This run uses the IHP SG13G2 PDK with a modified .lib file. The gates' delay, capacitance and power values were changed, so the results differ from those of the original IHP SG13G2. The other PDK files (.lef, .gds, wire RC) are unchanged.

<file path="config.mk">
export PLATFORM = ihp-sg13g2
export DESIGN_NAME = cordic_arbiter_flat
export DESIGN_NICKNAME = d
export VERILOG_FILES = /design/src/rtl/cordic_arbiter_if.sv /design/src/rtl/cordic_arbiter.sv /design/src/flat_wrapper.sv
export SDC_FILE = /design/constraint.sdc
export NUM_CORES = 1
export LEC_CHECK = 0
export BUFFER_PORTS_ARGS = -buffer_cell sg13g2_buf_2
export CORE_UTILIZATION = 45
export CTS_CLUSTER_SIZE = 6
export DETAILED_ROUTE_END_ITERATION = 12
export LIB_FILES = /design/modified/sg13g2_stdcell_typ_1p20V_25C.lib
export PLACE_DENSITY_LB_ADDON = 0.1
export SYNTH_ARGS = -nofsm -noshare
export SYNTH_HDL_FRONTEND = slang
export SYNTH_SLANG_ARGS = --single-unit
</file>
<file path="constraint.sdc">
create_clock -name sys_clk -period 2 [get_ports sys_clk]
set_clock_uncertainty 0.05 [all_clocks]
set_input_delay 0.4 -clock sys_clk [delete_from_list [all_inputs] [get_ports sys_clk]]
set_output_delay 0.4 -clock sys_clk [all_outputs]
set_load 0.02 [all_outputs]
</file>
<file path="src/rtl/cordic_arbiter_if.sv">
// Request/response and engine-side bus of the CORDIC arbiter.
interface cordic_arbiter_if #(
    parameter int unsigned BIT_WIDTH = 16,
    parameter int unsigned N_REQ     = 4
);
    localparam int unsigned ID_W = $clog2(N_REQ);

    logic [N_REQ-1:0]           req;
    logic [N_REQ*BIT_WIDTH-1:0] theta_in;
    logic [N_REQ-1:0]           ack;
    logic                       resp_valid;
    logic [ID_W-1:0]            resp_id;
    logic [BIT_WIDTH-1:0]       resp_sin;
    logic [BIT_WIDTH-1:0]       resp_cos;
    logic                       resp_err;
    logic                       cor_start;
    logic [BIT_WIDTH-1:0]       cor_theta;
    logic [BIT_WIDTH-1:0]       cor_sin;
    logic [BIT_WIDTH-1:0]       cor_cos;
    logic                       cor_valid;
    logic                       busy;

    // Arbiter side
    modport slave (
        input  req, theta_in, cor_sin, cor_cos, cor_valid,
        output ack, resp_valid, resp_id, resp_sin, resp_cos, resp_err,
               cor_start, cor_theta, busy
    );

    // Requesters plus engine side
    modport master (
        output req, theta_in, cor_sin, cor_cos, cor_valid,
        input  ack, resp_valid, resp_id, resp_sin, resp_cos, resp_err,
               cor_start, cor_theta, busy
    );
endinterface

</file>
<file path="src/rtl/cordic_arbiter.sv">
// Round-robin arbiter sharing one CORDIC engine among N_REQ requesters,
// with an engine-response timeout.
module cordic_arbiter #(
    parameter int unsigned BIT_WIDTH = 16,
    parameter int unsigned N_REQ     = 4,
    parameter int unsigned TIMEOUT   = 255
) (
    input  logic             sys_clk,
    input  logic             sys_rst_n,
    cordic_arbiter_if.slave  bus
);
    localparam int unsigned ID_W  = $clog2(N_REQ);
    localparam int unsigned TMR_W = $clog2(TIMEOUT + 1);

    localparam logic [2:0] S_IDLE  = 3'd0;
    localparam logic [2:0] S_GRANT = 3'd1;
    localparam logic [2:0] S_START = 3'd2;
    localparam logic [2:0] S_WAIT  = 3'd3;
    localparam logic [2:0] S_RESP  = 3'd4;

    logic [2:0]           state_q, state_d;
    logic [ID_W-1:0]      rr_ptr_q, rr_ptr_d;
    logic [ID_W-1:0]      id_q, id_d;
    logic [BIT_WIDTH-1:0] theta_q, theta_d;
    logic [TMR_W-1:0]     timer_q, timer_d;
    logic [N_REQ-1:0]     ack_q, ack_d;
    logic                 resp_valid_q, resp_valid_d;
    logic [ID_W-1:0]      resp_id_q, resp_id_d;
    logic [BIT_WIDTH-1:0] resp_sin_q, resp_sin_d;
    logic [BIT_WIDTH-1:0] resp_cos_q, resp_cos_d;
    logic                 resp_err_q, resp_err_d;
    logic                 cor_start_q, cor_start_d;
    logic [BIT_WIDTH-1:0] cor_theta_q, cor_theta_d;
    logic                 busy_q, busy_d;

    logic                 rr_found;
    logic [ID_W-1:0]      rr_win;
    logic [ID_W-1:0]      rr_idx;

    // Round-robin search: first set req bit at or after rr_ptr, with wrap
    always_comb begin
        rr_found = 1'b0;
        rr_win   = '0;
        rr_idx   = '0;
        for (int i = 0; i < int'(N_REQ); i++) begin
            rr_idx = rr_ptr_q + ID_W'(i);
            if (!rr_found && bus.req[rr_idx]) begin
                rr_found = 1'b1;
                rr_win   = rr_idx;
            end
        end
    end

    // Next-state and next-output logic; every output leaves through a register
    always_comb begin
        state_d      = state_q;
        rr_ptr_d     = rr_ptr_q;
        id_d         = id_q;
        theta_d      = theta_q;
        timer_d      = timer_q;
        ack_d        = '0;
        resp_valid_d = 1'b0;
        resp_id_d    = resp_id_q;
        resp_sin_d   = resp_sin_q;
        resp_cos_d   = resp_cos_q;
        resp_err_d   = resp_err_q;
        cor_start_d  = 1'b0;
        cor_theta_d  = cor_theta_q;

        case (state_q)
            S_IDLE: begin
                if (rr_found) begin
                    id_d     = rr_win;
                    theta_d  = bus.theta_in[rr_win*BIT_WIDTH +: BIT_WIDTH];
                    rr_ptr_d = rr_win + ID_W'(1);
                    state_d  = S_GRANT;
                end
            end
            S_GRANT: begin
                ack_d[id_q] = 1'b1;
                state_d     = S_START;
            end
            S_START: begin
                cor_start_d = 1'b1;
                cor_theta_d = theta_q;
                timer_d     = '0;
                state_d     = S_WAIT;
            end
            S_WAIT: begin
                // A result arriving on the timeout cycle still counts as success
                if (bus.cor_valid) begin
                    resp_sin_d = bus.cor_sin;
                    resp_cos_d = bus.cor_cos;
                    resp_err_d = 1'b0;
                    state_d    = S_RESP;
                end else if (timer_q == TMR_W'(TIMEOUT - 1)) begin
                    resp_sin_d = '0;
                    resp_cos_d = '0;
                    resp_err_d = 1'b1;
                    state_d    = S_RESP;
                end else begin
                    timer_d = timer_q + TMR_W'(1);
                end
            end
            S_RESP: begin
                resp_valid_d = 1'b1;
                resp_id_d    = id_q;
                state_d      = S_IDLE;
            end
            default: begin
                state_d = S_IDLE;
            end
        endcase

        busy_d = (state_d != S_IDLE);
    end

    // State and output registers
    always_ff @(posedge sys_clk or negedge sys_rst_n) begin
        if (!sys_rst_n) begin
            state_q      <= S_IDLE;
            rr_ptr_q     <= '0;
            id_q         <= '0;
            theta_q      <= '0;
            timer_q      <= '0;
            ack_q        <= '0;
            resp_valid_q <= 1'b0;
            resp_id_q    <= '0;
            resp_sin_q   <= '0;
            resp_cos_q   <= '0;
            resp_err_q   <= 1'b0;
            cor_start_q  <= 1'b0;
            cor_theta_q  <= '0;
            busy_q       <= 1'b0;
        end else begin
            state_q      <= state_d;
            rr_ptr_q     <= rr_ptr_d;
            id_q         <= id_d;
            theta_q      <= theta_d;
            timer_q      <= timer_d;
            ack_q        <= ack_d;
            resp_valid_q <= resp_valid_d;
            resp_id_q    <= resp_id_d;
            resp_sin_q   <= resp_sin_d;
            resp_cos_q   <= resp_cos_d;
            resp_err_q   <= resp_err_d;
            cor_start_q  <= cor_start_d;
            cor_theta_q  <= cor_theta_d;
            busy_q       <= busy_d;
        end
    end

    assign bus.ack        = ack_q;
    assign bus.resp_valid = resp_valid_q;
    assign bus.resp_id    = resp_id_q;
    assign bus.resp_sin   = resp_sin_q;
    assign bus.resp_cos   = resp_cos_q;
    assign bus.resp_err   = resp_err_q;
    assign bus.cor_start  = cor_start_q;
    assign bus.cor_theta  = cor_theta_q;
    assign bus.busy       = busy_q;

endmodule

</file>
<file path="src/flat_wrapper.sv">
// flat-port wrapper written by rule: the top's interface ports become plain ports
module cordic_arbiter_flat 
#(
    parameter int unsigned BIT_WIDTH = 16,
    parameter int unsigned N_REQ     = 4,
    parameter int unsigned TIMEOUT   = 255
)
  (sys_clk, sys_rst_n, bus_req, bus_theta_in, bus_cor_sin, bus_cor_cos, bus_cor_valid, bus_ack, bus_resp_valid, bus_resp_id, bus_resp_sin, bus_resp_cos, bus_resp_err, bus_cor_start, bus_cor_theta, bus_busy);
  cordic_arbiter_if #(.BIT_WIDTH(BIT_WIDTH), .N_REQ(N_REQ)) bus_i ();
  input  logic sys_clk;
  input  logic sys_rst_n;
  input wire logic [$bits(bus_i.req)-1:0] bus_req;
  input wire logic [$bits(bus_i.theta_in)-1:0] bus_theta_in;
  input wire logic [$bits(bus_i.cor_sin)-1:0] bus_cor_sin;
  input wire logic [$bits(bus_i.cor_cos)-1:0] bus_cor_cos;
  input wire logic [$bits(bus_i.cor_valid)-1:0] bus_cor_valid;
  output wire logic [$bits(bus_i.ack)-1:0] bus_ack;
  output wire logic [$bits(bus_i.resp_valid)-1:0] bus_resp_valid;
  output wire logic [$bits(bus_i.resp_id)-1:0] bus_resp_id;
  output wire logic [$bits(bus_i.resp_sin)-1:0] bus_resp_sin;
  output wire logic [$bits(bus_i.resp_cos)-1:0] bus_resp_cos;
  output wire logic [$bits(bus_i.resp_err)-1:0] bus_resp_err;
  output wire logic [$bits(bus_i.cor_start)-1:0] bus_cor_start;
  output wire logic [$bits(bus_i.cor_theta)-1:0] bus_cor_theta;
  output wire logic [$bits(bus_i.busy)-1:0] bus_busy;
  assign bus_i.req = bus_req;
  assign bus_i.theta_in = bus_theta_in;
  assign bus_i.cor_sin = bus_cor_sin;
  assign bus_i.cor_cos = bus_cor_cos;
  assign bus_i.cor_valid = bus_cor_valid;
  assign bus_ack = bus_i.ack;
  assign bus_resp_valid = bus_i.resp_valid;
  assign bus_resp_id = bus_i.resp_id;
  assign bus_resp_sin = bus_i.resp_sin;
  assign bus_resp_cos = bus_i.resp_cos;
  assign bus_resp_err = bus_i.resp_err;
  assign bus_cor_start = bus_i.cor_start;
  assign bus_cor_theta = bus_i.cor_theta;
  assign bus_busy = bus_i.busy;
  cordic_arbiter #(.BIT_WIDTH(BIT_WIDTH), .N_REQ(N_REQ), .TIMEOUT(TIMEOUT)) u_core (.sys_clk(sys_clk), .sys_rst_n(sys_rst_n), .bus(bus_i));
endmodule
</file>
<file path="ihp-sg13g2_excerpts/config.mk">
# Some lines of ihp-sg13g2/config.mk
# The design's config.mk overrides what is set with ?=.
export DONT_USE_CELLS += \
sg13g2_lgcp_1 \
sg13g2_sighold \
sg13g2_slgcp_1 \
sg13g2_dfrbp_2
export CORE_MARGIN ?= 17.5
export PLACE_DENSITY ?= 0.65
export MIN_ROUTING_LAYER    ?= Metal2
export MAX_ROUTING_LAYER    ?= Metal5
</file>
<file path="ihp-sg13g2_excerpts/tech.lef">
# Some lines of ihp-sg13g2/lef/sg13g2_tech.lef
LAYER Metal2
  TYPE ROUTING ;
  DIRECTION VERTICAL ;
  PITCH 0.48 ;
  WIDTH 0.20 ;
END Metal2
LAYER Metal3
  TYPE ROUTING ;
  DIRECTION HORIZONTAL ;
  PITCH 0.42 ;
  WIDTH 0.20 ;
END Metal3
LAYER Metal4
  TYPE ROUTING ;
  DIRECTION VERTICAL ;
  PITCH 0.48 ;
  WIDTH 0.20 ;
END Metal4
LAYER Metal5
  TYPE ROUTING ;
  DIRECTION HORIZONTAL ;
  PITCH 0.42 ;
  WIDTH 0.20 ;
END Metal5
# Some lines of ihp-sg13g2/lef/sg13g2_stdcell.lef
SITE CoreSite
  CLASS CORE ;
  SIZE 0.48 BY 3.78 ;
END CoreSite
</file>
<file path="ihp-sg13g2_excerpts/setRC.tcl">
# Some lines of ihp-sg13g2/setRC.tcl
# Resistance in kohm and capacitance in pF, per um of wire. Final timing uses extracted values instead.
set_layer_rc -layer Metal2 -resistance 2.53519E-03 -capacitance 1.69121E-04
set_layer_rc -layer Metal3 -resistance 1.54329E-03 -capacitance 1.82832E-04
set_layer_rc -layer Metal4 -resistance 6.31424E-04 -capacitance 1.66454E-04
set_layer_rc -layer Metal5 -resistance 6.84051E-04 -capacitance 8.57431E-05
set_wire_rc -signal -resistance 2.07259E-03 -capacitance 1.73072E-04
set_wire_rc -clock -resistance 2.48603E-03 -capacitance 1.44812E-04
</file>
<file path="ihp-sg13g2_excerpts/modified/cells.lib">
/* Modified .lib (not the original IHP SG13G2 values) */
/* Excerpt of the modified library that the flow read. Cells: for some kinds of gate, the type with
   the most instances after synthesis of run 1. Some cells of the worst setup path after synthesis
   of run 1 are included. Delay tables are given for some arcs of that path, cut to the rows and
   columns near its slews and loads. Of an arc's conditions, only those that set its delay on the
   path are kept. Further tables are examples, with their first few index points only. Other cells,
   attributes and tables are omitted. */
/* /design/modified/sg13g2_stdcell_typ_1p20V_25C.lib (modified) */
library (sg13g2_stdcell_typ_1p20V_25C) {
  delay_model : table_lookup;
  capacitive_load_unit (1,pf);
  leakage_power_unit : "1pW";
  time_unit : "1ns";
  voltage_unit : "1V";
  nom_voltage : 1.2;
  power_lut_template (POWER_7x7ds1) {
    variable_1 : input_transition_time;
    variable_2 : total_output_net_capacitance;
  }
  lu_table_template (TIMING_DELAY_7x7ds1) {
    variable_1 : input_net_transition;
    variable_2 : total_output_net_capacitance;
  }
  power_lut_template (passive_POWER_7x1ds1) {
    variable_1 : input_transition_time;
  }
  cell (sg13g2_a21o_1) {
    area : 12.7008;
    cell_leakage_power : 88.6458;
    pin (X) {
      direction : "output";
      function : "((A1*A2)+B1)";
      max_capacitance : 0.3;
      internal_power () {
        related_pin : "B1";
        rise_power (POWER_7x7ds1) {
          index_1 ("0.0186, 0.0966, 0.174");
          index_2 ("0.001, 0.0234, 0.039");
          values ( \
            "0.0056499, 0.00602609, 0.00602739", \
            "0.00532805, 0.00564732, 0.00576854", \
            "0.00533445, 0.00554708, 0.00556111" \
          );
        }
      }
    }
    pin (A1) {
      direction : "input";
      capacitance : 0.00277193;
      rise_capacitance : 0.00276418;
      fall_capacitance : 0.00277969;
    }
    pin (A2) {
      direction : "input";
      capacitance : 0.00286349;
      rise_capacitance : 0.00290842;
      fall_capacitance : 0.00281855;
    }
    pin (B1) {
      direction : "input";
      capacitance : 0.00268426;
      rise_capacitance : 0.00274988;
      fall_capacitance : 0.00261866;
    }
  }
  cell (sg13g2_a221oi_1) {
    area : 14.5152;
    pin (Y) {
      direction : "output";
      function : "!((A1*A2)+(B1*B2)+C1)";
      max_capacitance : 0.3;
      timing () {
        related_pin : "B1";
        timing_sense : negative_unate;
        timing_type : combinational;
        when : "(A1 * !A2 * B2 * !C1)";
        cell_rise (TIMING_DELAY_7x7ds1) {
          index_1 ("0.0186, 0.0966");
          index_2 ("0.001, 0.0234");
          values ( \
            "0.09639, 0.299194", \
            "0.123326, 0.32921" \
          );
        }
      }
    }
    pin (A1) {
      direction : "input";
      capacitance : 0.00302588;
      rise_capacitance : 0.00300008;
      fall_capacitance : 0.00305169;
    }
    pin (A2) {
      direction : "input";
      capacitance : 0.00306252;
      rise_capacitance : 0.00311178;
      fall_capacitance : 0.00301327;
    }
    pin (B1) {
      direction : "input";
      capacitance : 0.00298302;
      rise_capacitance : 0.00297453;
      fall_capacitance : 0.00299151;
    }
    pin (B2) {
      direction : "input";
      capacitance : 0.003081;
      rise_capacitance : 0.00314695;
      fall_capacitance : 0.00301506;
    }
    pin (C1) {
      direction : "input";
      capacitance : 0.00291302;
      rise_capacitance : 0.00299204;
      fall_capacitance : 0.002834;
    }
  }
  cell (sg13g2_and2_1) {
    area : 9.072;
    cell_leakage_power : 77.0616;
    pin (X) {
      direction : "output";
      function : "(A*B)";
      max_capacitance : 0.3;
      timing () {
        related_pin : "A";
        timing_sense : positive_unate;
        timing_type : combinational;
        cell_rise (TIMING_DELAY_7x7ds1) {
          index_1 ("0.0186, 0.0966, 0.174");
          index_2 ("0.001, 0.0234, 0.039");
          values ( \
            "0.0841978, 0.171554, 0.227057", \
            "0.125079, 0.213671, 0.269077", \
            "0.151906, 0.241548, 0.297241" \
          );
        }
      }
    }
    pin (A) {
      direction : "input";
      capacitance : 0.00205947;
      rise_capacitance : 0.00206094;
      fall_capacitance : 0.002058;
    }
    pin (B) {
      direction : "input";
      capacitance : 0.00205426;
      rise_capacitance : 0.0020975;
      fall_capacitance : 0.00201102;
    }
  }
  cell (sg13g2_buf_1) {
    area : 7.2576;
    cell_leakage_power : 63.9839;
    pin (X) {
      direction : "output";
      function : "A";
      max_capacitance : 0.3;
    }
    pin (A) {
      direction : "input";
      capacitance : 0.00221812;
      rise_capacitance : 0.00224688;
      fall_capacitance : 0.00218937;
    }
  }
  cell (sg13g2_buf_2) {
    area : 9.072;
    pin (X) {
      direction : "output";
      function : "A";
      max_capacitance : 0.6;
      timing () {
        related_pin : "A";
        timing_sense : positive_unate;
        timing_type : combinational;
        cell_fall (TIMING_DELAY_7x7ds1) {
          index_1 ("0.0186, 0.0966");
          index_2 ("0.001, 0.0468");
          values ( \
            "0.0531115, 0.106634", \
            "0.084676, 0.13933" \
          );
        }
      }
    }
    pin (A) {
      direction : "input";
      capacitance : 0.00256687;
      rise_capacitance : 0.00260974;
      fall_capacitance : 0.00252401;
    }
  }
  cell (sg13g2_dfrbpq_1) {
    area : 48.9888;
    cell_leakage_power : 408.413;
    pin (Q) {
      direction : "output";
      function : "IQ";
      max_capacitance : 0.3;
      timing () {
        related_pin : "CLK";
        timing_sense : non_unate;
        timing_type : rising_edge;
        cell_rise (TIMING_DELAY_7x7ds1) {
          index_1 ("0.0186, 0.0966, 0.174");
          index_2 ("0.001, 0.0234");
          values ( \
            "0.193827, 0.274729", \
            "0.240415, 0.32203", \
            "0.272244, 0.35371" \
          );
        }
      }
    }
    pin (CLK) {
      direction : "input";
      capacitance : 0.00229883;
      rise_capacitance : 0.00246456;
      fall_capacitance : 0.00210549;
      internal_power () {
        rise_power (passive_POWER_7x1ds1) {
          index_1 ("0.0186, 0.0966, 0.174");
          values ( \
            "0.00706995, 0.00682272, 0.00683962" \
          );
        }
      }
    }
    pin (D) {
      direction : "input";
      capacitance : 0.00117828;
      rise_capacitance : 0.00116991;
      fall_capacitance : 0.00118667;
    }
    pin (RESET_B) {
      direction : "input";
      capacitance : 0.00422193;
      rise_capacitance : 0.00423017;
      fall_capacitance : 0.00421506;
    }
    ff (IQ,IQN) {
      clear : "RESET_B'";
      clocked_on : "CLK";
      next_state : "D";
    }
  }
  cell (sg13g2_inv_1) {
    area : 5.4432;
    cell_leakage_power : 55.4428;
    pin (Y) {
      direction : "output";
      function : "!(A)";
      max_capacitance : 0.3;
      timing () {
        related_pin : "A";
        timing_sense : negative_unate;
        timing_type : combinational;
        cell_rise (TIMING_DELAY_7x7ds1) {
          index_1 ("0.0186, 0.0966, 0.174");
          index_2 ("0.001, 0.0234");
          values ( \
            "0.0248833, 0.102725", \
            "0.0481984, 0.154129", \
            "0.0598458, 0.194846" \
          );
        }
      }
    }
    pin (A) {
      direction : "input";
      capacitance : 0.00289612;
      rise_capacitance : 0.00294839;
      fall_capacitance : 0.00284387;
    }
  }
  cell (sg13g2_mux2_1) {
    area : 18.144;
    cell_leakage_power : 142.877;
    pin (X) {
      direction : "output";
      function : "(!S*A0)+(S*A1)";
      max_capacitance : 0.3;
      timing () {
        related_pin : "A0";
        timing_sense : positive_unate;
        timing_type : combinational;
        cell_rise (TIMING_DELAY_7x7ds1) {
          index_1 ("0.0186, 0.0966, 0.174");
          index_2 ("0.001, 0.0234, 0.039");
          values ( \
            "0.0979808, 0.185564, 0.240616", \
            "0.142025, 0.230021, 0.285192", \
            "0.171996, 0.2611, 0.316449" \
          );
        }
      }
    }
    pin (A0) {
      direction : "input";
      capacitance : 0.00230786;
      rise_capacitance : 0.0023431;
      fall_capacitance : 0.00227261;
    }
    pin (A1) {
      direction : "input";
      capacitance : 0.00239423;
      rise_capacitance : 0.00242933;
      fall_capacitance : 0.00235913;
    }
    pin (S) {
      direction : "input";
      capacitance : 0.00419176;
      rise_capacitance : 0.00423017;
      fall_capacitance : 0.00415334;
    }
  }
  cell (sg13g2_nand4_1) {
    area : 10.8864;
    cell_leakage_power : 43.9545;
    pin (Y) {
      direction : "output";
      function : "!(A*B*C*D)";
      max_capacitance : 0.3;
      timing () {
        related_pin : "D";
        timing_sense : negative_unate;
        timing_type : combinational;
        cell_fall (TIMING_DELAY_7x7ds1) {
          index_1 ("0.0186, 0.0966");
          index_2 ("0.001, 0.0234");
          values ( \
            "0.111991, 0.352202", \
            "0.146872, 0.39148" \
          );
        }
      }
      internal_power () {
        related_pin : "D";
        rise_power (POWER_7x7ds1) {
          index_1 ("0.0186, 0.0966");
          index_2 ("0.001, 0.0234, 0.039");
          values ( \
            "0.00213608, 0.00210176, 0.00209932", \
            "0.00195102, 0.00202562, 0.00197895" \
          );
        }
      }
    }
    pin (A) {
      direction : "input";
      capacitance : 0.0019523;
      rise_capacitance : 0.00197368;
      fall_capacitance : 0.00193091;
    }
    pin (B) {
      direction : "input";
      capacitance : 0.00204703;
      rise_capacitance : 0.00211275;
      fall_capacitance : 0.00198131;
    }
    pin (C) {
      direction : "input";
      capacitance : 0.00205977;
      rise_capacitance : 0.00213413;
      fall_capacitance : 0.00198541;
    }
    pin (D) {
      direction : "input";
      capacitance : 0.00203955;
      rise_capacitance : 0.00212246;
      fall_capacitance : 0.00195665;
    }
  }
  cell (sg13g2_nor2b_1) {
    area : 9.072;
    cell_leakage_power : 74.2471;
    pin (Y) {
      direction : "output";
      function : "!(A+!B_N)";
      max_capacitance : 0.3;
      timing () {
        related_pin : "A";
        timing_sense : negative_unate;
        timing_type : combinational;
        cell_rise (TIMING_DELAY_7x7ds1) {
          index_1 ("0.0186, 0.0966");
          index_2 ("0.001, 0.0234, 0.039");
          values ( \
            "0.0462718, 0.220195, 0.338315", \
            "0.0763129, 0.266402, 0.384672" \
          );
        }
      }
    }
    pin (A) {
      direction : "input";
      capacitance : 0.00239725;
      rise_capacitance : 0.00245785;
      fall_capacitance : 0.00233666;
    }
    pin (B_N) {
      direction : "input";
      capacitance : 0.00185806;
      rise_capacitance : 0.00188283;
      fall_capacitance : 0.00183331;
    }
  }
  cell (sg13g2_o21ai_1) {
    area : 9.072;
    cell_leakage_power : 59.5208;
    pin (Y) {
      direction : "output";
      function : "!((A1+A2)*B1)";
      max_capacitance : 0.3;
      timing () {
        related_pin : "A1";
        timing_sense : negative_unate;
        timing_type : combinational;
        cell_rise (TIMING_DELAY_7x7ds1) {
          index_1 ("0.0186, 0.0966");
          index_2 ("0.001, 0.0234, 0.039");
          values ( \
            "0.0868939, 0.290715, 0.430279", \
            "0.123953, 0.332842, 0.472774" \
          );
        }
      }
    }
    pin (A1) {
      direction : "input";
      capacitance : 0.00306811;
      rise_capacitance : 0.0031524;
      fall_capacitance : 0.00298382;
    }
    pin (A2) {
      direction : "input";
      capacitance : 0.00303995;
      rise_capacitance : 0.00321006;
      fall_capacitance : 0.00286983;
    }
    pin (B1) {
      direction : "input";
      capacitance : 0.00292076;
      rise_capacitance : 0.00300265;
      fall_capacitance : 0.00283887;
    }
  }
  cell (sg13g2_or2_1) {
    area : 9.072;
    cell_leakage_power : 52.8517;
    pin (X) {
      direction : "output";
      function : "(A+B)";
      max_capacitance : 0.3;
      timing () {
        related_pin : "A";
        timing_sense : positive_unate;
        timing_type : combinational;
        cell_rise (TIMING_DELAY_7x7ds1) {
          index_1 ("0.174, 0.3294");
          index_2 ("0.001, 0.0234, 0.039");
          values ( \
            "0.163321, 0.256961, 0.31735", \
            "0.211541, 0.307817, 0.368062" \
          );
        }
      }
    }
    pin (A) {
      direction : "input";
      capacitance : 0.00254281;
      rise_capacitance : 0.00253308;
      fall_capacitance : 0.00255254;
    }
    pin (B) {
      direction : "input";
      capacitance : 0.00236603;
      rise_capacitance : 0.00241943;
      fall_capacitance : 0.00231263;
    }
  }
  cell (sg13g2_xnor2_1) {
    area : 14.5152;
    cell_leakage_power : 120.756;
    pin (Y) {
      direction : "output";
      function : "!(A^B)";
      max_capacitance : 0.3;
      timing () {
        related_pin : "A";
        timing_sense : non_unate;
        timing_type : combinational;
        cell_rise (TIMING_DELAY_7x7ds1) {
          index_1 ("0.0186, 0.0966");
          index_2 ("0.001, 0.0234");
          values ( \
            "0.0821381, 0.281487", \
            "0.123726, 0.33006" \
          );
        }
      }
    }
    pin (A) {
      direction : "input";
      capacitance : 0.00399147;
      rise_capacitance : 0.00401504;
      fall_capacitance : 0.00396791;
    }
    pin (B) {
      direction : "input";
      capacitance : 0.0036127;
      rise_capacitance : 0.00362782;
      fall_capacitance : 0.00359758;
    }
  }
}
</file>
The following results are with the modified .lib, not the original.
==> After elaboration in Yosys (flattened, before gate mapping) <==
Index checks and enable logic that the tools add are counted.
{ "classes": {"div": 0, "n_addsub": 5, "multipliers": 0, "shift": 1, "n_eq_ne": 7, "mux": 33, "bitwise_logic": 0, "reduce_logical": 14, "order_cmp": 6} }
{ "ops": {"columns": ["cell", "n"], "rows": [
  ["variable part select 64 x 7 -> 16 bit", 1],
  ["two-way mux 16 bit", 3],
  ["two-way mux 8 bit", 2],
  ["case mux 8 bit (2 select lines)", 1],
  ["less-than comparator 2 x 3 -> 1 bit, second input constant", 5],
  ["two-way mux 1 bit", 13],
  ["case mux 3 bit (4 select lines)", 1],
  ["two-way mux 3 bit", 3],
  ["adder 8 x 1 -> 8 bit, second input constant", 1],
  ["binary-select mux 1 bit (select 2 bit)", 4],
  ["== test 8 bit, second input constant", 1],
  ["two-way mux 2 bit", 4],
  ["== test 3 x 2 -> 1 bit, second input constant", 2],
  ["adder 2 x 1 -> 2 bit, second input constant", 2],
  ["adder 2 bit, second input constant", 2],
  ["logical AND 1 bit", 4],
  ["two-way mux 4 bit", 1],
  ["!= test 2 bit, second input constant", 2],
  ["AND reduction 2 bit", 2],
  ["nonzero test 2 bit", 2],
  ["== test 3 x 1 -> 1 bit, second input constant", 1],
  ["== test 3 bit, second input constant", 1],
  ["logical NOT 1 bit", 3],
  ["logical NOT 3 bit", 1],
  ["other kinds (4)", 4]
]} }
{ "word_totals": {"in_bits": 103, "output_inout_bits": 58, "mem_bits_rw": 0, "latchBits": 0, "n_memories": 0, "mem_bits_ro": 0, "ff_bits": 89} }

==> Logic depth before layout (Yosys ltp) <==
Gate-level depths: netlist of run 1.
{ "depth": {"depth_word": 15, "mapped_depth": 9} }

==> Worst setup path after synthesis of run 1 <==
No wires, ideal clock.
{ "synth_path": {"path_kind": "input port to flip-flop", "startpoint": "input port bus_req[0]", "endpoint": "register u_core.theta_q[14]", "n_path_buf": 3, "arrival_ps": 1288, "t_required_ps": 1793, "stages": 8, "slack_ps": 506, "path_cell_list": "nand2_1 buf_2 a221oi_1 or2_1 buf_2 buf_4 nand4_1 nand4_1"} }
{ "synth_via": {"elab_chain_cells": 13, "word_cells_on_any_way": 24} }
{ "synth_lines": {"columns": ["element", "line", "source"], "rows": [
  ["start: declaration", "flat_wrapper.sv:12", "input wire logic [$bits(bus_i.req)-1:0] bus_req;"],
  ["binary-select mux 1 bit (select 2 bit)", "cordic_arbiter.sv:47", "if (!rr_found && bus.req[rr_idx]) begin"],
  ["two-way mux 1 bit (implied by the code)", "cordic_arbiter.sv:47", null],
  ["two-way mux 1 bit", "cordic_arbiter.sv:47", null],
  ["logical NOT 1 bit", "cordic_arbiter.sv:47", null],
  ["logical AND 1 bit", "cordic_arbiter.sv:47", null],
  ["two-way mux 1 bit", "cordic_arbiter.sv:47", null],
  ["logical NOT 1 bit", "cordic_arbiter.sv:47", null],
  ["logical AND 1 bit", "cordic_arbiter.sv:47", null],
  ["two-way mux 1 bit", "cordic_arbiter.sv:47", null],
  ["logical NOT 1 bit", "cordic_arbiter.sv:47", null],
  ["logical AND 1 bit", "cordic_arbiter.sv:47", null],
  ["two-way mux 2 bit / two-way mux 1 bit (equally long branches)", "cordic_arbiter.sv:47", null],
  ["variable part select 64 x 7 -> 16 bit / AND reduction 2 bit (equally long branches)", null, null],
  ["end signal: assignment", "cordic_arbiter.sv:139", "theta_q <= theta_d;"],
  ["end: declaration", "cordic_arbiter.sv:24", "logic [BIT_WIDTH-1:0] theta_q, theta_d;"]
]} }
Parallel ways exist; a longest one is shown, timed or not. The select of a mux whose other input is x is not followed.
A chain may end at the register's enable or synchronous reset.

==> Worst setup path in the final report of run 1 <==
{ "layout_path": {"startpoint": "register u_core.timer_q[4]", "endpoint": "register u_core.resp_sin_q[11] (netlist: u_core.bus.resp_sin[11])"} }
{ "layout_via": {"elab_chain_cells": 3} }
{ "layout_lines": {"columns": ["element", "line", "source"], "rows": [
  ["start: declaration", "cordic_arbiter.sv:25", "logic [TMR_W-1:0] timer_q, timer_d;"],
  ["start signal: assignment", "cordic_arbiter.sv:140", "timer_q <= timer_d;"],
  ["== test 8 bit", "cordic_arbiter.sv:96", "end else if (timer_q == TMR_W'(TIMEOUT - 1)) begin"],
  ["nonzero test 2 bit (no line)", null, null],
  ["AND reduction 2 bit (no line)", null, null],
  ["end signal: assignment", "cordic_arbiter.sv:144", "resp_sin_q <= resp_sin_d;"],
  ["end: declaration", "cordic_arbiter.sv:29", "logic [BIT_WIDTH-1:0] resp_sin_q, resp_sin_d;"]
]} }
Every way passes these cells.

==> Use of the excerpt's cells after synthesis of run 1 <==
{ "synth_cell_usage": {"columns": ["cell_type", "n", "total_area_um2"], "rows": [
  ["dfrbpq_1", 89, 4360.0],
  ["nand4_1", 58, 631.4],
  ["a21o_1", 50, 635.0],
  ["and2_1", 37, 335.7],
  ["buf_1", 22, 159.7],
  ["mux2_1", 20, 362.9],
  ["buf_2", 19, 172.4],
  ["o21ai_1", 14, 127.0],
  ["nor2b_1", 13, 117.9],
  ["inv_1", 10, 54.4],
  ["a221oi_1", 9, 130.6],
  ["xnor2_1", 3, 43.5],
  ["or2_1", 3, 27.2],
  ["other types (15)", 131, 1270.0],
  ["total", 478, 8427.8]
]} }

==> Slew, load and delay along the worst setup path after synthesis of run 1 <==
No wires, ideal clock.
{ "synth_path_start": {"path_kind": "input port to flip-flop", "port_arrival_ns": 0.4000} }
{ "synth_arcs": {"columns": ["cell_type", "pins", "edges", "in_slew_ns", "fanout", "load_cap_pF", "arc_delay_ns", "out_arrival_ns"], "rows": [
  ["nand2_1", "B->Y", "rise->fall", 0.0000, 1, 0.0025, 0.0477, 0.4477],
  ["buf_2", "A->X", "fall->fall", 0.0534, 9, 0.0249, 0.0954, 0.5431],
  ["a221oi_1", "B1->Y", "fall->rise", 0.0444, 4, 0.0106, 0.1929, 0.7360],
  ["or2_1", "A->X", "rise->rise", 0.2028, 1, 0.0026, 0.1790, 0.9150],
  ["buf_2", "A->X", "rise->rise", 0.0396, 7, 0.0165, 0.0783, 0.9933],
  ["buf_4", "A->X", "rise->rise", 0.0399, 10, 0.0212, 0.0860, 1.0793],
  ["nand4_1", "D->Y", "rise->fall", 0.0340, 1, 0.0020, 0.1294, 1.2087],
  ["nand4_1", "B->Y", "fall->rise", 0.0913, 1, 0.0012, 0.0790, 1.2877]
]} }
{ "synth_path_end": {"arrival_ns": 1.2877, "t_required_ns": 1.7934, "slack_ns": 0.5057} }

The following results are with the modified .lib, not the original.
==> run summary, run 1 <==
The clock slew seen by the registers of the worst setup and hold paths came out at roughly 0.03 ns. Setup repair after global routing left no endpoint under its margin. For the worst flop-to-flop path, the logic depth is 7. In the final design database the tool counted 776 nets. The die outline width came out at 172 microns. The area used by sequential logic in the layout is between 4000 and 5000 sq um. The number of cells on the critical path came out at 7. The port buffer count is between 150 and 200. The final hold violation count came out at 0. The number of buffers and inverters on the critical path is 2. After detailed routing, the average wire length per cell comes to 26.8 microns. The placed wire-length estimate after detailed placement came out at about 15 mm.

The via count of the first global-routing pass came to ~4300. The clock latency reported for the late side of the worst-skew pair came out at between 0.2 and 0.3 ns. The startpoint class of the critical path is a flip-flop. The starting DRC count in detailed routing came out at 178. The number of violations of the max-capacitance limit is 0.

The worst register-to-register path ends at u_core.bus.resp_sin[11]. The number of max-slew violations in the final report was 0. The maximum cell stage delay along the critical path came out at ~0.25 ns.

Ranked by total cell area, the synthesized netlist is headed by sg13g2_dfrbpq_1 52%, sg13g2_a21o_1 7.5%, sg13g2_nand4_1 7.5%, sg13g2_mux2_1 4.3%, sg13g2_and2_1 4.0%. The pin slew with the least headroom to its limit is 0.328 ns. For this run, the detailed router's first-pass iteration total came to 4. The mean post-synth cell area came out at roughly 18 sq um. The most critical setup path has its startpoint at u_core.timer_q[4]. The via density per instance is 6.13.

The critical path required time came out at 2.08 ns. In this run the critical register-to-register path is launched from u_core.timer_q[4]. The maximum level of the CTS H-tree came out at 4. The total number of clock tree sinks is a little under 90. After synthesis, the largest area contributor takes up 51.7% of total cell area. The maximum vdd ir drop is about 3200 uV. The power density over the cells came out at 489 nW/um^2. The fraction of final layout cells sized beyond drive strength 1 came out at 28.3%.

The most used flip-flop cell after synthesis is sg13g2_dfrbpq_1. The full die area is 29500 sq um. In this run, CTS created clock tree buffers numbering 17. The critical path capture point is u_core.bus.resp_sin[11]. The fraction of the core area covered by cells at the end of the flow is 57.4%. The overall routing resource usage came out at around 8.3%. The checks that failed: max-fanout violations. STA puts the critical path data arrival time at roughly 1.8 ns. The final critical path takes up between 80% and 90% of the cycle. Row generation in the floorplan step produced 35 rows.

After filler insertion, the fill cell instance count of the layout stands at 990. The clock tree root driver cell is sg13g2_buf_4. The path class of the tightest hold or removal check is flip-flop to flip-flop. The run finished, with violations left. Walking the worst path, the cells encountered are and4_1, nand4_1, o21ai_1, nand3_1, buf_1, buf_1, a21o_1. The cell family with the largest share of critical-path delay is simple AND/OR/NAND/NOR gates. The portion of the post-synthesis area used by sequential elements is 51.7%. The residual DRC count came out at 0. Entering global routing, the biggest net connects 17 pins. The commonest cells after synthesis are 89 x sg13g2_dfrbpq_1, 58 x sg13g2_nand4_1, 50 x sg13g2_a21o_1.

In the post-synthesis netlist, the cell with the most instances is sg13g2_dfrbpq_1. The starting density of the core came out at 46.7%. The count of cells resized by post-cts repair is 0. The post-synth net total is between 500 and 600. The minimum setup slack among reg-to-reg paths is about 0.26 ns. The instance count of the mapped netlist is about 480. Counting along the longest clock path gives a buffer depth of 2.

The max-fanout violation count came to 1. TritonCTS built the clock tree. In this run the vertical extent of the chip is 172 microns. The total setup violations reported at the end of the flow is 0. The count of synthesis-stage warnings from yosys is 1. The standby leakage power came out at ~260 nW.

The critical path capture point type is a flip-flop. The aggregate routed wire length is 18.2 mm. Adding up every negative setup slack in the final design gives 0 ns. The multi-input gate area in the final layout is 3570 sq um. The count of different cell masters after synthesis came out at 28. The number of setup buffers added after CTS is 0. The top-level I/O count came out at 161. The synthesized area came out at 8430 sq um. The weighted congestion reported at the end of routability-driven placement came out at roughly 0.56. The setup path with the least slack is of type flip-flop to flip-flop. The residual antenna-violating net count after detailed routing is 0. The slowest cell on the critical path is sg13g2_and4_1. For this floorplan the total number of well-tap instances is 0. The core footprint came out at between 15000 and 20000 sq um. The highest attainable clock frequency is 575 MHz. The minimum clock period came out at around 1.7 ns.

The cell that appears most often on the critical path is sg13g2_buf_1. The quantity of hold-fixing buffers added after cts is 0. The sum of overflow across all layers after global routing is 0.

The global-route wire length before repair is 28.1 mm. The flip-flop and latch count after synthesis is 89. The count of inserted antenna diode cells is 0. The biggest area consumer among synthesized cells is sg13g2_dfrbpq_1. The number of antenna violations at the first check in global routing is 0. The worst-path maximum fanout is 8. Compared with the post-synthesis result, the final layout area differs by 22.9%. The total number of vias is roughly 4200.

The worst pin sits at a relative slew slack of 86.9%.
## worst min path at each step
| stage | startpoint | end | slack (ns) | cells after the start |
|---|---|---|---|---|
| after global placement | u_core.bus.resp_sin[15] | u_core.bus.resp_sin[15] | 0.30 | 1 |
| after CTS | bus_cor_sin[12] | u_core.bus.resp_sin[12] | 0.29 | 3 |
| final | u_core.bus.resp_cos[10] | u_core.bus.resp_cos[10] | 0.31 | 1 |
| after floorplan | u_core.id_q[1] | u_core.bus.ack[0] | 0.28 | 1 |
| after detailed placement | u_core.bus.resp_cos[6] | u_core.bus.resp_cos[6] | 0.30 | 1 |
| after global routing | bus_cor_sin[15] | u_core.bus.resp_sin[15] | 0.28 | 3 |
## layout by cell type (no fill, tap or decap), types with 14 or more instances in the layout
cell and n:
sg13g2_and2_1 37, sg13g2_a21o_1 50, sg13g2_o21ai_1 14, sg13g2_nand2b_1 18, sg13g2_buf_1 56, sg13g2_nand4_1 58
sg13g2_a21oi_1 14, sg13g2_buf_2 174, sg13g2_dfrbpq_1 89, sg13g2_buf_8 16, sg13g2_nand2_1 30, sg13g2_nand3_1 28
sg13g2_mux2_1 20
## kinds of logic (layout without fill, tap and decap cells)
group | Yosys count | in the layout | synth area share (%)
multiplexers | 20 | 20 | 4.31
buffers and inverters | 57 | 257 | 5.94
flip-flops | 89 | 89 | 51.7
AND/OR/NAND/NOR | 216 | 216 | 24.5
AO/OA/AOI/OAI | 90 | 90 | 12.5
XOR/XNOR | 6 | 6 | 1.03
## sequential cells by signal, indices dropped and copies added (netlist names), 3 cells and up
register / flops
u_core.bus.resp_cos: 16
u_core.bus.ack: 4
u_core.timer_q: 8
u_core.bus.cor_theta: 16
u_core.theta_q: 16
u_core.bus.resp_sin: 16
u_core.state_q: 3
## per-stage QoR
step	cells	area, sq um	worst slack (ns)	hold WS (ns)	power (mW)
after detailed placement	654	9900	0.165	0.302	4.32
after global routing	678	10400	0.0698	0.278	5.45
after CTS	678	10400	0.269	0.292	5.12
final	678	10400	0.260	0.310	5.07
after global placement	654	9900	0.213	0.298	4.28
after floorplan	478	8430	0.506	0.283	3.65
## layout make-up
type                    count  area share [%]
repair buffers            223            18.5
flip-flops and latches     89            42.1
inverters                  10           0.525
multi-input cells         332            34.4
clock buffers              24            4.40
## layer usage
metal	track usage [%]	share of wire [%]	up-vias	wire length (microns)
Metal1	-	-	2177	-
Metal2	20.1	51	1902	9320
Metal3	13.8	47	78	8510
Metal4	0	1.8	0	331
Metal5	0	0	-	0
## power breakdown
part	total (mW)	switching [mW]	internal, mW
Combinational	1.83	1.13	0.702
Sequential	2.46	0.243	2.22
Clock	0.776	0.396	0.379
No activity file was read; power rests on OpenSTA's default activity.
==> run 2: changes to the inputs <==
--- a/config.mk
+++ b/config.mk
@@ -5,7 +5,7 @@
 export SDC_FILE = /design/constraint.sdc
 export NUM_CORES = 1
 export LEC_CHECK = 0
-export BUFFER_PORTS_ARGS = -buffer_cell sg13g2_buf_2
+export BUFFER_PORTS_ARGS = -buffer_cell sg13g2_buf_4
 export CORE_UTILIZATION = 45
 export CTS_CLUSTER_SIZE = 6
 export DETAILED_ROUTE_END_ITERATION = 12
The following results are with the modified .lib, not the original.
==> run 2 against run 1 <==
Compared with the run above: the run still ends with max-fanout violations unresolved; power grew 3.4%; global-route usage grew 0.39 points; sequential cell count is the same; combinational power grew 9%; first-iteration DRC count grew 28%; wire length grew 4.4%; register-to-register slack lost 0.06 ns; utilization grew 5.1 points; die area is the same; clock power shrank 1%; critical path depth is the same; design area grew 8.9%.
==> run summary, run 2 (synthesis results as in run 1) <==
The flow ran to the end, but the final reports show violations. The checks that failed: max-fanout violations. The final worst-path cycle share is 90.1% (+3.0 points). The net count of the finished layout is 784 (+1.0%). The count of inserted antenna diode cells is 0 (unchanged). The total setup violations reported at the end of the flow came out at 0 (unchanged). The critical path required time was 2.08 ns (about the same). The pre-CTS setup slack is 0.167 ns (+0.00153 ns). The final hold violation count was 0 (unchanged). The worst setup path is captured at a flip-flop. The number of cells on the worst reg-to-reg path came out at 7 (unchanged).

The overall power came to 5.24 mW (+3.4%). The source of the worst register-to-register timing path is u_core.timer_q[4]. Setup repair after global routing left no endpoint under its margin. The fraction of final layout cells sized beyond drive strength 1 is 27.4% (-0.91 points).

The top-level I/O count is 161 (unchanged). The die height is 172 microns (unchanged). The core footprint came out at 18000 sq um (unchanged). The number of violations of the max-capacitance limit is 0 (unchanged). The minimum setup slack among reg-to-reg paths is 0.20 ns (-0.06 ns). The full die area came out at 29500 sq um (unchanged). The sum of overflow across all layers after global routing came out at 0 (unchanged).

The fraction of the core area covered by cells at the end of the flow came out at 62.5% (+5.1 points). The clock slew seen by the registers of the worst setup and hold paths is 0.03 ns (about the same). The power density over the cells is 465 nW/um^2 (-5.0%). The cell row count came out at 35 (unchanged). The via density per instance came to 6.07 (-1.1%). The worst-path maximum fanout is 8 (unchanged). The overall routing resource usage is 8.72% (+0.39 points). The starting DRC count in detailed routing came out at 227 (+28%). The port buffer count was 160 (unchanged). The post-detailed-route wirelength per cell came out at 27.6 microns (+3.1%). The setup slack of the critical path after layout came out at 0.199 ns (-0.0610 ns). The total of fill cells in the finished design is 929 (-6.2%). The multi-input gate area in the final layout is 3570 sq um (unchanged). The clock latency reported for the late side of the worst-skew pair was 0.28 ns (about the same). In this run the worst hold path is classified as primary input to asynchronous set/reset pin. The critical path in this run is classified as flip-flop to flip-flop. TritonCTS built the clock tree. The max-fanout violation count was 1 (unchanged). The layout-stage area growth over the synthesis result is 33.8%. The maximum count of clock buffers along a single path came out at 2 (unchanged). The minimum clock period came out at 1.80 ns (+0.0610 ns). The maximum vdd ir drop came out at 20500 uV (+540%). The worst register-to-register path ends at u_core.bus.resp_cos[9].

The final cell count without fillers came out at 686 (+1.2%). The weighted congestion reported at the end of routability-driven placement is 0.555 (-0.66%). The detailed-routing iteration count for the pre-antenna-repair pass is 4 (unchanged).

The worst hold slack after final layout came to 0.289 ns (-0.0204 ns). The placed standard-cell area is 10800 sq um (+9.2%). The maximum level of the CTS H-tree is 4 (unchanged). The final sum of negative setup slack came out at 0 ns (unchanged). The placed wire-length estimate after detailed placement came out at 15.8 mm (+6.2%). The worst setup path is launched from a flip-flop.

The total number of vias is 4161 (+0.096%). The pin slew with the least headroom to its limit was 0.354 ns (+0.0265 ns). The aggregate routed wire length is 19.0 mm (+4.4%). The Metal2 layer wirelength in the final routing came out at 9.90 mm (+6.3%). The pin count of the biggest net entering global routing came out at 17 (unchanged).

The die outline width is 172 microns (unchanged). The data arrival time at the worst-slack endpoint came out at 1.88 ns (+0.06 ns). The residual antenna-violating net count after detailed routing is 0 (unchanged).

The total length of routed Metal3 wires came out at 8.63 mm (+1.4%). In the layout the commonest cells are 161 x sg13g2_buf_4, 89 x sg13g2_dfrbpq_1, 68 x sg13g2_buf_1. The highest attainable clock frequency came out at 555 MHz (-3.4%).

The number of max-slew violations in the final report was 0 (unchanged). The number of instances in the placed design is 660 (+0.92%). The number of tap instances was 0 (unchanged). The standby leakage power is 247 nW (-4.0%). The CTS buffer count is 17 (unchanged). The starting density of the core is 46.7% (unchanged). The total number of clock tree sinks is 89 (unchanged). The number of antenna violations at the first check in global routing is 0 (unchanged).

The area used by sequential logic in the layout is 4360 sq um (unchanged). The relative max-transition margin was 85.9% (-1.1 points). The post-route standard cell area excluding fillers was 11300 sq um (+8.9%). The global-route wire length before repair came to 29.3 mm (+4.1%). The residual DRC count is 0 (unchanged). The library cell used most frequently in the layout, excluding fill and tap cells, is sg13g2_buf_4. The cell sitting at the root of the clock tree is a sg13g2_buf_4.

The amount of wire on Metal4 after detailed routing came to 420 microns (+27%). The via count of the first global-routing pass came out at 4364 (+0.62%). The quantity of hold-fixing buffers added after cts came out at 0 (unchanged).
-- run 2: power breakdown --
group	switching, mW	total [mW]	internal, mW
Sequential	0.266	2.48	2.22
Clock	0.386	0.765	0.379
Combinational	1.15	1.99	0.843
-- run 2: cell type report --
cell class / instances / area share, %
Sequential cell: 89 / 38.7
Timing Repair Buffer: 231 / 25.2
Inverter: 10 / 0.483
Clock buffer: 24 / 4.04
Multi-Input combinational cell: 332 / 31.6
-- run 2: worst max-delay path by stage --
| stage | from | to |
|---|---|---|
| 6_report | u_core.timer_q[4] | u_core.bus.resp_cos[9] |
| 3_3_place_gp | u_core.timer_q[4] | u_core.bus.resp_sin[0] |
| 3_5_place_dp | u_core.timer_q[4] | u_core.bus.resp_cos[9] |
| 5_1_grt | u_core.timer_q[4] | u_core.bus.resp_cos[9] |
| 2_1_floorplan | bus_req[0] | u_core.theta_q[14] |
| 4_1_cts | u_core.timer_q[4] | u_core.bus.resp_cos[9] |
-- run 2: repair_timing --
action	4_1_cts	5_1_grt
hold endpoints to repair	0	0
setup buffers	0	2
setup endpoints to repair	0	23
gates resized for setup	0	0
-- run 2: per-layer routing --
metal / vias to the layer above / GRT usage [%] / part of all wire, %
Metal2: 1868 / 22.2 / 52
Metal3: 99 / 13.6 / 46
Metal5: - / 0 / 0
Metal1: 2194 / - / -
Metal4: 0 / 0 / 2.2
-- run 2: critical path, stage by stage (launching register included) --
cell	delay, ns
sg13g2_dfrbpq_1	0.25
sg13g2_and4_1	0.26
sg13g2_nand4_1	0.23
sg13g2_o21ai_1	0.23
sg13g2_nand3_1	0.17
sg13g2_buf_1	0.16
sg13g2_buf_1	0.15
sg13g2_a21o_1	0.15
==> run 3: changes to the inputs <==
--- a/config.mk
+++ b/config.mk
@@ -9,6 +9,7 @@
 export CORE_UTILIZATION = 45
 export CTS_CLUSTER_SIZE = 6
 export DETAILED_ROUTE_END_ITERATION = 12
+export GPL_TIMING_DRIVEN = 0
 export LIB_FILES = /design/modified/sg13g2_stdcell_typ_1p20V_25C.lib
 export PLACE_DENSITY_LB_ADDON = 0.1
 export SYNTH_ARGS = -nofsm -noshare
The following results are with the modified .lib, not the original.
==> run 3 against run 2 <==
Compared with the run above: the flow still finishes with violations (max-fanout violations); first-iteration DRC count is 33% higher; clock power is 2.6% higher; largest cell class unchanged; via count is 6.0% higher; non-clock buffer count is 29 higher; critical path type unchanged; maximum frequency is 2.2% lower; final cell count is 4.2% higher; sequential cell count stayed put; utilization is 1.7 points higher; critical path depth is 5 higher; die area stayed put; sequential share of layout area is 1.0 points lower.
==> run summary, run 3 (synthesis results as in run 1) <==
The aggregate routed wire length came out at 20.5 mm (+8.4%). The data arrival time at the worst-slack endpoint is 1.91 ns (+0.03 ns). By startpoint and endpoint, the worst setup path is classified as flip-flop to flip-flop. The starting density of the core is 46.7% (unchanged).

The routing usage on Metal2 is 24.4% (+2.2 points). The final worst-path cycle share is 92.1% (+2.0 points). The total setup violations reported at the end of the flow is 0 (unchanged). The total of fill cells in the finished design was 900 (-3.1%).

The standby leakage power is 243 nW (-1.6%). The power density over the cells is 466 nW/um^2 (+0.25%). The clock slew seen by the registers of the worst setup and hold paths is 0.03 ns (about the same). The pin slew with the least headroom to its limit came out at 0.304 ns (-0.0501 ns). The Metal3 usage in global routing came out at 14.4% (+0.83 points). The full die area came out at 29500 sq um (unchanged).

The slowest cell on the critical path is sg13g2_dfrbpq_2. The die outline width came to 172 microns (unchanged). The most numerous cell type found on the critical path is sg13g2_buf_2. The clock latency reported for the late side of the worst-skew pair came out at 0.28 ns (about the same). The number of instances in the placed design came to 690 (+4.5%). The maximum level of the CTS H-tree came out at 4 (unchanged).

The minimum setup slack among reg-to-reg paths came to 0.16 ns (-0.04 ns). The total number of vias was 4412 (+6.0%). Traced cell by cell, the critical path runs through mux2_1, buf_2, nand2_1, buf_2, buf_1, and3_1, buf_2, buf_2, buf_2, buf_2, nand4_1, nand4_1. The critical path required time is 2.07 ns (about the same). The number of max-slew violations in the final report came out at 0 (unchanged). The final hold violation count is 0 (unchanged). The net count of the finished layout came out at 813 (+3.7%). Leaving out fill and tap cells, the most frequent cells in the layout are 163 x sg13g2_buf_4, 88 x sg13g2_dfrbpq_1, 73 x sg13g2_buf_1. The residual DRC count came out at 0 (unchanged). The core footprint was 18000 sq um (unchanged). The most common cell after layout, fill and taps aside is sg13g2_buf_4.

The weighted congestion reported at the end of routability-driven placement is 0.554 (-0.18%). The number of violations of the max-capacitance limit is 0 (unchanged). The Metal4 demand-to-capacity share in global routing was 0.0923% (+0.092 points). The pin count of the biggest net entering global routing came to 17 (unchanged). The source of the worst register-to-register timing path is u_core.rr_ptr_q[1]. The maximum count of clock buffers along a single path came out at 2 (unchanged).

The via density per instance came out at 6.17 (+1.7%). The critical path buffer and inverter count is 7 (+5). STA classifies the critical path endpoint as a flip-flop. The placed standard-cell area is 11100 sq um (+2.9%).

The total number of clock tree sinks came out at 89 (unchanged). The CTS tree is done. The worst setup path is launched from a flip-flop. The max-fanout violation count came out at 1 (unchanged). The global-route wire length before repair came out at 31.7 mm (+8.2%). The minimum clock period is 1.84 ns (+0.0405 ns). The most critical setup path has its startpoint at u_core.rr_ptr_q[1]. The clock tree root driver cell is sg13g2_buf_4. The busiest layer in global routing is Metal2.

The fraction of final layout cells sized beyond drive strength 1 is 29.8% (+2.4 points). The quantity of hold-fixing buffers added after cts came to 0 (unchanged). The worst hold slack after final layout is 0.312 ns (+0.0225 ns).

The area used by sequential logic in the layout came out at 4360 sq um (about the same). The via count of the first global-routing pass came to 4584 (+5.0%). The die height came to 172 microns (unchanged).

The overall routing resource usage came out at 9.47% (+0.75 points). The worst-path maximum fanout is 8 (unchanged). The post-CTS setup repair buffer count came out at 0 (unchanged). The CTS buffer count is 17 (unchanged). The top-level I/O count came out at 161 (unchanged). The port buffer count is 159 (-0.63%). The run finished, with violations left. The highest attainable clock frequency is 543 MHz (-2.2%). The detailed-routing iteration count for the pre-antenna-repair pass came out at 4 (unchanged). The sum of overflow across all layers after global routing came to 0 (unchanged).

Grouping stages by cell kind, the critical path spends the most delay in buffers and inverters. The post-detailed-route wirelength per cell is 28.7 microns (+4.0%). The residual antenna-violating net count after detailed routing is 0 (unchanged). The layout-stage area growth over the synthesis result came out at 37.5%. The maximum cell stage delay along the critical path is 0.26 ns (about the same). The starting DRC count in detailed routing came out at 301 (+33%).

The checks that failed: max-fanout violations. The number of antenna violations at the first check in global routing came to 0 (unchanged). The final cell count without fillers is 715 (+4.2%). The source of the worst hold timing path is u_core.bus.resp_sin[4].

The count of inserted antenna diode cells was 0 (unchanged). Setup repair after global routing left no endpoint under its margin. In this run the worst hold path is classified as flip-flop to flip-flop.

The relative max-transition margin came out at 87.9% (+2.0 points). The number of tap instances came out at 0 (unchanged). The multi-input gate area in the final layout is 3570 sq um (unchanged). The placed wire-length estimate after detailed placement came to 17.2 mm (+8.4%).

The maximum vdd ir drop is 6610 uV (-68%). The cell row count is 35 (unchanged). The post-route standard cell area excluding fillers came out at 11600 sq um (+2.8%).
[run 3: cell count changes in the layout (fill, tap and decap cells not counted)]
cell,change
sg13g2_buf_1,+5
sg13g2_dfrbpq_2,+1
sg13g2_buf_4,+2
sg13g2_dfrbpq_1,-1
sg13g2_buf_2,+19
sg13g2_buf_8,+3
[run 3: worst paths after layout]
| kind | to | depth (start not counted) |
|---|---|---|
| setup / recovery | u_core.theta_q[15] | 12 |
| hold / removal | u_core.bus.resp_sin[4] | 1 |
| setup reg to reg | u_core.theta_q[15] | 12 |
| hold reg to reg | u_core.bus.resp_sin[4] | 1 |
| max in group asynchronous | u_core.bus.ack[2] | 4 |
| min in group asynchronous | u_core.theta_q[1] | 2 |
[run 3: what timing repair did]
| item | CTS | global route |
|---|---|---|
| endpoints found under the setup margin | 1 | 11 |
| resized for setup | 0 | 4 |
| pin swaps | 1 | 2 |
[run 3: final cells by class]
class / count / share of cell area [%]
flip-flops and latches: 89 / 37.6
multi-input cells: 332 / 30.8
repair buffers: 213 / 23.3
clock buffers: 24 / 3.93
plain buffers: 47 / 3.85
inverters: 10 / 0.470
[run 3: per-layer routing]
| layer | wire (microns) | vias to the layer above | share of wire (%) |
|---|---|---|---|
| Metal3 | 8920 | 138 | 43 |
| Metal2 | 10800 | 2008 | 53 |
| Metal4 | 797 | 3 | 3.9 |
| Metal5 | 11 | - | 0.054 |
| Metal1 | - | 2263 | - |
[run 3: metrics by stage]
stage                     TNS, ns  worst slack, ns  total power, mW  utilization [%]
after floorplan                 0            0.506             3.65                -
after global placement          0            0.175             4.47             59.5
after detailed placement   -0.899           -0.161             4.64             61.7
after CTS                       0           0.0190             5.45             64.2
after global routing            0           0.0231             5.79             64.3
final                           0            0.158             5.40             64.3
[run 3: power by group]
group / switching (mW) / internal [mW]
clock: 0.405 / 0.379
sequential: 0.246 / 2.22
combinational: 1.24 / 0.909
